**src/rtl/pru_instr_loader.sv**
```systemverilog
`default_nettype none
// ============================================================================
// Module   : pru_instr_loader
// Brief    : Streams a program into the ping/pong instruction banks and
//            sequences execution enable and bank refills.
// Revision : 1.0
// ============================================================================
module pru_instr_loader #(
    parameter int INSTR_W = 32,
    parameter int BANK_AW = 8,
    parameter int LEN_W   = 16
) (
    input  logic               clk,
    input  logic               rst,
    input  logic               start,
    input  logic [LEN_W-1:0]   prog_len,
    input  logic               s_valid,
    output logic               s_ready,
    input  logic [INSTR_W-1:0] s_instr,
    input  logic [BANK_AW:0]   current_instr_rd_addr,
    output logic [INSTR_W-1:0] init_instr,
    output logic [BANK_AW:0]   init_instr_addr,
    output logic               init_instr_we,
    output logic               io_ping_wr,
    output logic               enable_execution,
    output logic               busy,
    output logic               load_done,
    output logic               len_err
);

    typedef enum logic [1:0] {
        ST_IDLE      = 2'd0,
        ST_FILL      = 2'd1,
        ST_WAIT_FREE = 2'd2,
        ST_DONE      = 2'd3
    } state_t;

    localparam logic [BANK_AW-1:0] C_OFFSET_MAX = '1;

    state_t               r_state, w_state_next;
    logic                 r_wr_bank, w_wr_bank_next;
    logic [BANK_AW-1:0]   r_offset, w_offset_next;
    logic [LEN_W-1:0]     r_words_left, w_words_left_next;
    logic                 r_prefilled, w_prefilled_next;
    logic [INSTR_W-1:0]   r_init_instr, w_init_instr_next;
    logic [BANK_AW:0]     r_init_instr_addr, w_init_instr_addr_next;
    logic                 r_init_instr_we, w_init_instr_we_next;
    logic                 r_io_ping_wr, w_io_ping_wr_next;
    logic                 r_enable_execution, w_enable_execution_next;
    logic                 r_len_err, w_len_err_next;
    logic                 w_handshake;
    logic                 w_unused_rd_offset;

    // Only the bank bit of the read pointer matters to the refill decision.
    assign w_unused_rd_offset = ^current_instr_rd_addr[BANK_AW-1:0];

    assign w_handshake = s_valid && (r_state == ST_FILL);

    always_comb begin
        w_state_next            = r_state;
        w_wr_bank_next          = r_wr_bank;
        w_offset_next           = r_offset;
        w_words_left_next       = r_words_left;
        w_prefilled_next        = r_prefilled;
        w_init_instr_next       = r_init_instr;
        w_init_instr_addr_next  = r_init_instr_addr;
        w_init_instr_we_next    = 1'b0;
        w_io_ping_wr_next       = r_io_ping_wr;
        w_enable_execution_next = r_enable_execution;
        w_len_err_next          = 1'b0;

        case (r_state)
            ST_IDLE, ST_DONE: begin
                if (start) begin
                    if (prog_len != '0) begin
                        w_words_left_next       = prog_len;
                        w_wr_bank_next          = 1'b0;
                        w_offset_next           = '0;
                        w_prefilled_next        = 1'b0;
                        w_enable_execution_next = 1'b0;
                        w_state_next            = ST_FILL;
                    end else begin
                        w_len_err_next = 1'b1;
                    end
                end
            end
            ST_FILL: begin
                if (w_handshake) begin
                    w_init_instr_next      = s_instr;
                    w_init_instr_addr_next = {r_wr_bank, r_offset};
                    w_io_ping_wr_next      = ~r_wr_bank;
                    w_init_instr_we_next   = 1'b1;
                    w_offset_next          = r_offset + 1'b1;
                    w_words_left_next      = r_words_left - 1'b1;
                    // Offset wraps to zero naturally at the end of a bank.
                    if (r_words_left == LEN_W'(1)) begin
                        w_enable_execution_next = 1'b1;
                        w_state_next            = ST_DONE;
                    end else if (r_offset == C_OFFSET_MAX) begin
                        if (!r_prefilled && !r_wr_bank) begin
                            w_wr_bank_next = 1'b1;
                        end else if (!r_prefilled) begin
                            w_prefilled_next        = 1'b1;
                            w_enable_execution_next = 1'b1;
                            w_wr_bank_next          = 1'b0;
                            w_state_next            = ST_WAIT_FREE;
                        end else begin
                            w_wr_bank_next = ~r_wr_bank;
                            w_state_next   = ST_WAIT_FREE;
                        end
                    end
                end
            end
            ST_WAIT_FREE: begin
                if (current_instr_rd_addr[BANK_AW] != r_wr_bank) begin
                    w_state_next = ST_FILL;
                end
            end
            default: w_state_next = ST_IDLE;
        endcase
    end

    always_ff @(posedge clk) begin
        if (!rst) begin
            r_state            <= ST_IDLE;
            r_wr_bank          <= 1'b0;
            r_offset           <= '0;
            r_words_left       <= '0;
            r_prefilled        <= 1'b0;
            r_init_instr       <= '0;
            r_init_instr_addr  <= '0;
            r_init_instr_we    <= 1'b0;
            r_io_ping_wr       <= 1'b1;
            r_enable_execution <= 1'b0;
            r_len_err          <= 1'b0;
        end else begin
            r_state            <= w_state_next;
            r_wr_bank          <= w_wr_bank_next;
            r_offset           <= w_offset_next;
            r_words_left       <= w_words_left_next;
            r_prefilled        <= w_prefilled_next;
            r_init_instr       <= w_init_instr_next;
            r_init_instr_addr  <= w_init_instr_addr_next;
            r_init_instr_we    <= w_init_instr_we_next;
            r_io_ping_wr       <= w_io_ping_wr_next;
            r_enable_execution <= w_enable_execution_next;
            r_len_err          <= w_len_err_next;
        end
    end

    assign s_ready          = (r_state == ST_FILL);
    assign busy             = (r_state == ST_FILL) || (r_state == ST_WAIT_FREE);
    assign load_done        = (r_state == ST_DONE);
    assign init_instr       = r_init_instr;
    assign init_instr_addr  = r_init_instr_addr;
    assign init_instr_we    = r_init_instr_we;
    assign io_ping_wr       = r_io_ping_wr;
    assign enable_execution = r_enable_execution;
    assign len_err          = r_len_err;

endmodule
`default_nettype wire

```
**config.mk**
```make
export PLATFORM = ihp-sg13g2
export DESIGN_NAME = pru_instr_loader
export DESIGN_NICKNAME = d
export VERILOG_FILES = /design/src/rtl/pru_instr_loader.sv
export SDC_FILE = /design/constraint.sdc
export NUM_CORES = 1
export LEC_CHECK = 0
export BUFFER_PORTS_ARGS = -buffer_cell sg13g2_buf_2
export CAP_MARGIN = 20
export CELL_PAD_IN_SITES_DETAIL_PLACEMENT = 0
export CELL_PAD_IN_SITES_GLOBAL_PLACEMENT = 1
export CORE_MARGIN = 35
export CORE_UTILIZATION = 40
export DETAILED_ROUTE_END_ITERATION = 16
export PLACE_DENSITY_LB_ADDON = 0.1
export SLEW_MARGIN = 40
export SYNTH_ARGS = -nofsm -noshare
export SYNTH_HDL_FRONTEND = slang
export SYNTH_SLANG_ARGS = --single-unit
```
**constraint.sdc**
```tcl
create_clock -name clk -period 1.7 [get_ports clk]
set_input_delay 0.17 -clock clk [delete_from_list [all_inputs] [get_ports clk]]
set_output_delay 0.17 -clock clk [all_outputs]
set_load 0.005 [all_outputs]
```
==> results of run 1 <==
per-layer routing:
metal / up-vias / part of all wire, %
Metal5: - / 0
Metal4: 0 / 0.77
Metal3: 35 / 45
Metal2: 1614 / 55
Metal1: 1925 / -
cells in the mapped netlist (all sizes together):
| cell | number | share of area, % |
|---|---|---|
| xnor2 | 2 | 0.43 |
| inv | 13 | 1.0 |
| tiehi | 1 | 0.11 |
| nor2b | 3 | 0.40 |
| a21oi | 69 | 9.3 |
| buf | 27 | 4.6 |
| a22oi | 6 | 0.95 |
| nand2b | 3 | 0.40 |
| a221oi | 5 | 1.1 |
| nor3 | 10 | 1.3 |
| nand3b | 2 | 0.37 |
| a21o | 5 | 0.93 |
| nand2 | 103 | 11 |
| nand3 | 9 | 1.2 |
| nor4 | 11 | 1.9 |
| and4 | 5 | 1.1 |
| or3 | 3 | 0.56 |
| dfrbpq | 73 | 52 |
| nor2 | 21 | 2.2 |
| and2 | 15 | 2.0 |
| mux2 | 8 | 2.1 |
| nand4 | 7 | 1.1 |
| o21ai | 25 | 3.3 |
| and3 | 1 | 0.19 |
path summary, 6_finish.rpt:
path,to,slack [ns]
worst max-delay path,s_ready,0.23
worst min-delay path,init_instr[2],0.02
worst max register to register,r_words_left[13],0.29
worst min register to register,init_instr[31],0.30
cell type report:
cell class,count,area (sq um)
repair buffers,163,1620
flip-flops and latches,73,3580
clock buffers,17,392
inverters,13,70.8
tie cells,73,530
multi-input cells,313,2860
clock inverters,7,38.1
fillers,925,7200
registers in the layout, summed over array words and instances, names as in the netlist:
register and flops:
r_offset 8, init_instr_we 1, init_instr 32, r_words_left 16, r_prefilled 1, r_state 2, io_ping_wr 1, enable_execution 1
init_instr_addr 9, r_wr_bank 1, len_err 1
cell families after synthesis:
group | synth area share [%]
buffers and inverters | 5.61
other | 0.106
XOR/XNOR | 0.425
multiplexers | 2.13
flip-flops | 52.4
AND/OR/NAND/NOR | 23.8
AO/OA/AOI/OAI | 15.5
through the flow:
stage                     total power [mW]  utilization (%)  area (sq um)  hold WS, ns
after floorplan                       3.83                -          7350        0.273
after global placement                4.23             50.6          8240        0.285
after detailed placement              4.26             50.6          8240        0.290
after CTS                             5.50             55.5          9030      0.00109
after global routing                  5.76             55.8          9080      0.00769
final                                 5.47             55.8          9080       0.0162
tightest hold or removal path: cells and delay by family:
| family | cells | cell delay [ns] |
|---|---|---|
| and+or+nand+nor | 1 | 0.03 |
| buffers and inverters | 1 | 0.06 |
| AOI/OAI and AO/OA | 1 | 0.05 |
power by group through the flow:
stage                     registers, mW  logic (mW)  clock network [mW]
after global placement             2.87        1.36                   0
final                              2.85        1.43                1.19
after detailed placement           2.88        1.38                   0
after global routing               2.88        1.58                1.30
after floorplan                    2.83       0.994                   0
after CTS                          2.85        1.42                1.23
timing repair:
action	CTS	global route
endpoints found under the setup margin	0	0
hold buffers	22	3
setup buffers	0	0
endpoints found under the hold margin	22	3
==> flow_metrics.tcl, run 1 <==
set metrics [dict create \
    cts.clk_slew.worst_paths_ns 0.03 \
    setup-tns-final_ns 0 \
    fmax_mhz 680 \
    required_ns 1.53 \
    io_buffers 100 \
    crit_buf_inv 4 \
    dr.first_iter.drc_count 136 \
    status "finished, violations left" \
    hp-start "s_instr[2]" \
    power_density_nw_per_um2 602 \
    cp.depth 5 \
    peakVddDrop_mv 8.58 \
    initial_core_util_pct 41.9 \
    ys_ff_latch 73 \
    clkPwrFrac_pct 21.7 \
    dp.cells 610 \
    first_pass_iters 4 \
    layout.cells.non_filler 659 \
    area_growth_pct 33.1 \
    antenna_found_initial 0 \
    synth_area_sq_um 6820 \
    fin_ws_ns 0.230 \
    yosys_warnings 1 \
    die_h_um 201 \
    seq_area_frac_synth_pct 52.4 \
    dr_wl_metal3_um 7660 \
    maxCapViolCount 0 \
    taps 0 \
    grt_overflow 0 \
    synth_area_per_cell_sq_um 16.0 \
    antenna_left 0 \
    wire_per_inst_um 26.1 \
    final_common_cell "buf_2" \
    numCtsBuffers 17 \
    rr_worst_depth 5 \
    layout_common_cells "106 x buf_2, 102 x nand2_1, 73 x dfrbpq_1, 73 x tiehi, 68 x a21oi_1" \
    failed_checks "fanout limit" \
    cts_buffer_depth 2 \
    ioPinCount 109 \
    leakage_nw 496 \
    grt_max_degree 17 \
    die_x_um 201 \
    clock_skew_ns 0.00434 \
    cts-root-buf "buf_4" \
    hold_depth 3 \
    num_vias 3574 \
    drv_slew 0 \
    seq_power_share_pct 52.2 \
    worstPathArrival_ns 1.30 \
    intPower_mw 3.98 \
    cts_tree "built" \
    crit_top_cell "buf_2" \
    startpoint "r_state[0]" \
    netlist_instances 427 \
    comb_power_share_pct 26.1 \
    min_path_type "in2reg" \
    route.metal4.wl_um 133 \
    rsz0062_at_grt "no" \
    wl_metal2_um 9380 \
    worstSetupPathType "reg2out" \
    wirelength_um 17200 \
    final_nets 715 \
    detail_route.drc_violations 0 \
    regToRegStartpoint "r_words_left[0]" \
    setup_viol 0 \
    critPathMaxFanout 8 \
    use_metal4_pct 0 \
    timing.final.crit_share_pct 86.5 \
    clk_latency_ns 0.33 \
    gp_congestion 0.522 \
    grt_util_metal3_pct 9.28 \
    synth_cell_types 31 \
    switchingPower_mw 1.49 \
    cp_slowest_cell "dfrbpq_1" \
    p_sw_share_pct 27.2 \
    htreeDepth 4 \
    crit_chain "nand2b_1 -> inv_1 -> buf_2 -> buf_1 -> buf_2" \
    dp_slack_ns 0.189 \
    top_usage_layer "Metal2" \
    slew-limit-headroom_pct 83.4 \
    dieArea_sq_um 40200 \
    grtUsageTotal_pct 5.76 \
    core_area_sq_um 16300 \
    cpPeakStageDelay_ns 0.26 \
    grt_pass1_vias 3754 \
    worstMarginPinSlew_ns 0.417 \
    period_needed_ns 1.47 \
    hold_viol 0 \
    hpwlAfterDp_um 13700 \
    diodes 0 \
    critical_path.top_delay_family "buffers and inverters" \
    end_kind "output port" \
    cts_resized 0 \
    cts_sinks 73 \
    rows 33 \
    grt_pass1_wl_um 25800 \
    drive_above_1_share_pct 19.4 \
    cp-start-kind "flop" \
    via_per_inst 5.42 \
    drv_fanout 1 \
    metal2_usage_pct 14.3 \
]
Note: power is estimated with default switching activity, not from simulation.
==> inputs of run 2 (changes only) <==
BUFFER_PORTS_ARGS = unset   (was -buffer_cell sg13g2_buf_2)
DONT_BUFFER_PORTS = 1   (was unset)
==> run 2 against run 1 <==
Worst setup slack better by 0.039 ns; the flow still finishes with violations (fanout limit); maximum frequency is 2.7% higher; flip-flop and latch count stayed put; critical path depth is 2 higher; via count is 6.6% lower; non-clock buffer count is 88 lower; die area stayed put; largest cell class unchanged; critical path type is now reg2reg; highest routed layer is now Metal5; first-iteration DRC count is 6.6% lower; clock power hardly changed; utilization is 4.1 points lower.
==> flow_metrics.tcl, run 2 (synthesized netlist as in run 1, its figures left out) <==
set metrics [dict create \
    status "finished, violations left" \
    failed_checks "fanout limit" \
    dp_slack_ns 0.240 \
    detail_route.drc_violations 0 \
    numCtsBuffers 17 \
    grt_pass1_vias 3363 \
    antenna_left 0 \
    period_needed_ns 1.43 \
    first_pass_iters 4 \
    area_growth_pct 23.3 \
    cts-root-buf "buf_4" \
    end_kind "flop" \
    hold_ws_ns 0.0175 \
    clock_skew_ns 0.00596 \
    grtUsageTotal_pct 5.66 \
    min_path_type "in2reg" \
    wirelength_um 16900 \
    setup_viol 0 \
    r2r_setup_slack_ns 0.27 \
    postCtsSetupBuffers 0 \
    cts_buffer_depth 2 \
    via_per_inst 5.85 \
    core_area_sq_um 16300 \
    timing.final.crit_share_pct 84.2 \
    intPower_mw 3.88 \
    clkPwrFrac_pct 22.7 \
    grt_max_degree 17 \
    initial_core_util_pct 41.9 \
    grt_overflow 0 \
    worstPathArrival_ns 1.64 \
    diodes 0 \
    cp-start-kind "flop" \
    ioPinCount 109 \
    worstSetupPathType "reg2reg" \
    drive_above_1_share_pct 4.20 \
    gp_congestion 0.526 \
    rows 33 \
    layout_common_cells "102 x nand2_1, 73 x dfrbpq_1, 73 x tiehi" \
    worstMarginPinSlew_ns 0.380 \
    rsz0062_at_grt "no" \
    clk_latency_ns 0.34 \
    htreeDepth 4 \
    antenna_found_initial 0 \
    dieArea_sq_um 40200 \
    p_sw_share_pct 27.2 \
    final_common_cell "nand2_1" \
    dr.first_iter.drc_count 127 \
    required_ns 1.91 \
    final_core_util_pct 51.7 \
    hold_viol 0 \
    switchingPower_mw 1.45 \
    critPathMaxFanout 8 \
    dp.cells 503 \
    die_h_um 201 \
    maxCapViolCount 0 \
    setup-tns-final_ns 0 \
    power_density_nw_per_um2 633 \
    hpwlAfterDp_um 12800 \
    n_fill_cell 961 \
    fin_ws_ns 0.268 \
    peakVddDrop_mv 7.11 \
    wire_per_inst_um 29.5 \
    grt_pass1_wl_um 24900 \
    final_nets 627 \
    leakage_nw 528 \
    die_x_um 201 \
    drv_slew 0 \
    taps 0 \
    cts_sinks 73 \
    drv_fanout 1 \
    fmax_mhz 699 \
    comb_power_share_pct 23.3 \
    layout.cells.non_filler 571 \
    cts_tree "built" \
    largest_register_ffs 32 \
    num_vias 3339 \
    seq_power_share_pct 54.1 \
    cts.clk_slew.worst_paths_ns 0.03 \
    slew-limit-headroom_pct 84.8 \
    io_buffers 0 \
]
## run 2: cell type report
cell class	instances	area [sq um]	area share (%)
flip-flops and latches	73	3580	42.5
multi-input cells	313	2860	34.0
repair buffers	75	949	11.3
tie cells	73	530	6.30
clock buffers	17	392	4.66
inverters	13	70.8	0.841
clock inverters	7	38.1	0.453
## run 2: path summary, 6_finish.rpt
check / start / end / cells past startpoint
worst max-delay path: r_state[0] / init_instr[3] / 7
worst min register to register: init_instr_addr[5] / init_instr_addr[5] / 2
worst min-delay path: rst / r_wr_bank / 2
worst max register to register: r_state[0] / init_instr[3] / 7
## run 2: critical path, cell delays in order (launching register included)
cell and delay, ns:
dfrbpq_1 0.26, nand2b_1 0.15, inv_1 0.10, nand2_1 0.28
buf_2 0.20, buf_1 0.16, nand2_1 0.07, a21oi_1 0.08
## run 2: power by group through the flow
stage / combinational, mW / sequential (mW) / clock, mW
finish: 1.24 / 2.88 / 1.21
global route: 1.37 / 2.92 / 1.31
CTS: 1.23 / 2.89 / 1.25
detailed placement: 1.16 / 2.92 / 0
global placement: 1.15 / 2.91 / 0
floorplan: 0.994 / 2.83 / 0
## run 2: per-layer routing
layer / wire, um / vias up / global-route usage, %
Metal2: 9330 / 1529 / 14.4
Metal3: 7320 / 62 / 8.79
Metal5: 4 / - / 0
Metal1: - / 1745 / -
Metal4: 204 / 3 / 0
## run 2: metrics by stage
| stage | power [mW] | area, sq um |
|---|---|---|
| after floorplan | 3.83 | 7350 |
| after CTS | 5.37 | 8410 |
| after global placement | 4.06 | 7260 |
| final | 5.33 | 8410 |
| after global routing | 5.60 | 8410 |
| after detailed placement | 4.07 | 7260 |
## run 2: what timing repair did
action,4_1_cts,5_1_grt
hold endpoints to repair,46,0
hold buffers,44,0
gates resized for setup,0,0
==> inputs of run 3 (changes only) <==
ABC_AREA = 1   (was unset)
clock period = 1.3 ns   (was 1.7 ns; I/O delays follow)
==> run 3 against run 2 <==
Die area down 1.9%; flip-flop and latch count unchanged; cell area is 3.0% higher; worst setup slack got worse by 0.17 ns; via count decreased by 2.3%; routed wire length fell by 2.4%; the flow finishes with violations (hold timing, fanout limit); maximum frequency up 19%.
==> flow_metrics.tcl, run 3 <==
set metrics [dict create \
    period_needed_ns 1.20 \
    leakage_nw 503 \
    timing.final.crit_share_pct 92.5 \
    worstSetupPathType "reg2reg" \
    detail_route.drc_violations 0 \
    cts_tree "built" \
    hpwlAfterDp_um 12000 \
    synth.top_cell.area_share_pct 54.0 \
    grt_max_degree 54 \
    die_x_um 199 \
    num_vias 3262 \
    yosysMostFrequentCell "dfrbpq_1" \
    numCtsBuffers 17 \
    cts_sinks 73 \
    seq_area_sq_um 3580 \
    synthTopCellsByArea "dfrbpq_1 54%, a21oi_1 9.9%, o21ai_1 7.5%" \
    ioPinCount 109 \
    layout_common_cells "73 x tiehi, 72 x inv_1, 71 x a21oi_1, 71 x dfrbpq_1, 55 x o21ai_1" \
    die_h_um 199 \
    yosys_warnings 1 \
    ys_ff_latch 73 \
    htreeDepth 4 \
    synth_area_per_cell_sq_um 14.7 \
    fmax_mhz 832 \
    status "finished, violations left" \
    cp-start-kind "flop" \
    end_kind "flop" \
    drv_slew 0 \
    crit_top_cell "nand2_2" \
    io_buffers 0 \
    n_fill_cell 918 \
    min_path_type "in2reg" \
    critPathMaxFanout 7 \
    area_growth_pct 30.8 \
    antenna_left 0 \
    first_pass_iters 5 \
    initial_core_util_pct 41.4 \
    dr.first_iter.drc_count 171 \
    stdcell_area_sq_um 8670 \
    p_total_mw 7.69 \
    gp_congestion 0.532 \
    via_per_inst 5.30 \
    synth_common_cells "73 x dfrbpq_1, 72 x a21oi_1, 65 x inv_1" \
    worstPathArrival_ns 1.41 \
    rows 33 \
    place_area_sq_um 7270 \
    cts_buffer_depth 2 \
    required_ns 1.51 \
    grt_pass1_wl_um 22200 \
    multi_input_comb_area_sq_um 2520 \
    synth_area_sq_um 6620 \
    synth_cell_types 25 \
    hold_ws_ns -0.0592 \
    maxCapViolCount 0 \
    cts-root-buf "buf_4" \
    cts.clk_slew.worst_paths_ns 0.04 \
    clock_skew_ns 0.00448 \
    cp_slowest_cell "dfrbpq_2" \
    hold_viol 6 \
    failed_checks "hold timing, fanout limit" \
    grt_overflow 0 \
    wire_per_inst_um 26.7 \
    seq_area_frac_synth_pct 54.0 \
    worstMarginPinSlew_ns 0.337 \
    core_area_sq_um 16000 \
    power_density_nw_per_um2 887 \
    rsz0062_at_grt "yes" \
    peakVddDrop_mv 17.3 \
    grtUsageTotal_pct 5.14 \
    synth_area_leader_cell "dfrbpq_1" \
    slew-limit-headroom_pct 86.6 \
    clk_latency_ns 0.33 \
    ys.flop_type "dfrbpq_1" \
    antenna_found_initial 0 \
    largest_register_ffs 32 \
    final_nets 672 \
    dieArea_sq_um 39500 \
    wirelength_um 16400 \
    netlist_instances 449 \
    crit_chain "inv_2 -> nand2_2 -> inv_4 -> nand2_2 -> nand2_2 -> nor2_2 -> inv_2 -> nand2_1 -> nor2_2 -> buf_8 -> buf_2 -> o21ai_1 -> a21oi_1" \
    diodes 0 \
    setup_viol 0 \
    final_common_cell "tiehi" \
    drv_fanout 5 \
    grt_pass1_vias 3177 \
    taps 0 \
    cpPeakStageDelay_ns 0.20 \
    drive_above_1_share_pct 9.42 \
]
run 3: changes by cell type after synthesis, sizes merged, moves of 8 or more:
cell / change
nand2: -58
inv: +56
nor2: +31
o21ai: +30
and2: -14
nor4: -11
nor2b: +9
mux2: -8
run 3: logic make-up (layout without fill, tap and decap cells):
kind of cell	after synthesis	after routing	share of synthesized area [%]
AOI/OAI and AO/OA	130	130	17.9
and+or+nand+nor	150	150	18.6
DFF	73	73	54.0
xor gates and xnor gates	4	4	0.877
buffers and inverters	91	186	8.52
other	1	73	0.110
run 3: layout make-up:
type	instances	area share, %
inverters	69	4.46
tie cells	73	6.11
clock inverters	7	0.440
repair buffers	93	14.0
multi-input cells	284	29.1
flip-flops and latches	73	41.3
clock buffers	17	4.52
run 3: layer usage:
layer / track usage [%] / share of wire [%] / wire [um]
Metal3: 9.69 / 51 / 8380
Metal5: 0 / 0 / 0
Metal2: 11.0 / 48 / 7940
Metal4: 0 / 0.75 / 123
run 3: critical path: cells and delay by family (launching register included):
family                 cells  cell delay (ns)
buffers and inverters      5             0.30
DFF                        1             0.20
AOI/OAI and AO/OA          2             0.14
and+or+nand+nor            6             0.42
run 3: metrics by stage:
| stage | instances | util, % | TNS (ns) | hold WS (ns) | worst slack [ns] |
|---|---|---|---|---|---|
| floorplan | 521 | - | 0 | 0.218 | 0.118 |
| global placement | 535 | 45.5 | 0 | 0.245 | 0.0422 |
| detailed placement | 535 | 45.5 | -0.0131 | 0.249 | -0.0131 |
| CTS | 566 | 48.9 | 0 | -0.0958 | 0.00214 |
| global route | 616 | 54.2 | -0.0236 | -0.0631 | -0.0166 |
| finish | 616 | 54.2 | 0 | -0.0592 | 0.0980 |
run 3: timing repair:
action / in CTS / in global routing
gates resized for setup: 2 / 24
pin swaps: 0 / 6
hold buffers: 7 / 42
setup buffers: 0 / 8
endpoints found under the hold margin: 64 / 51
setup endpoints to repair: 2 / 39
run 3: worst paths after layout:
| path | slack, ns | start | to | cells after the start |
|---|---|---|---|---|
| worst max-delay path | 0.1 | r_state[1] | r_words_left[6] | 13 |
| worst max register to register | 0.1 | r_state[1] | r_words_left[6] | 13 |
| worst min register to register | 0.31 | init_instr[1] | init_instr[1] | 2 |
| worst min-delay path | -0.06 | rst | r_prefilled | 2 |
run 3: report_power, final:
group	total, mW	internal, mW	switching, mW
combinational	2.10	0.881	1.22
sequential	4.00	3.74	0.263
clock	1.58	0.943	0.642
total	7.69	5.56	2.12
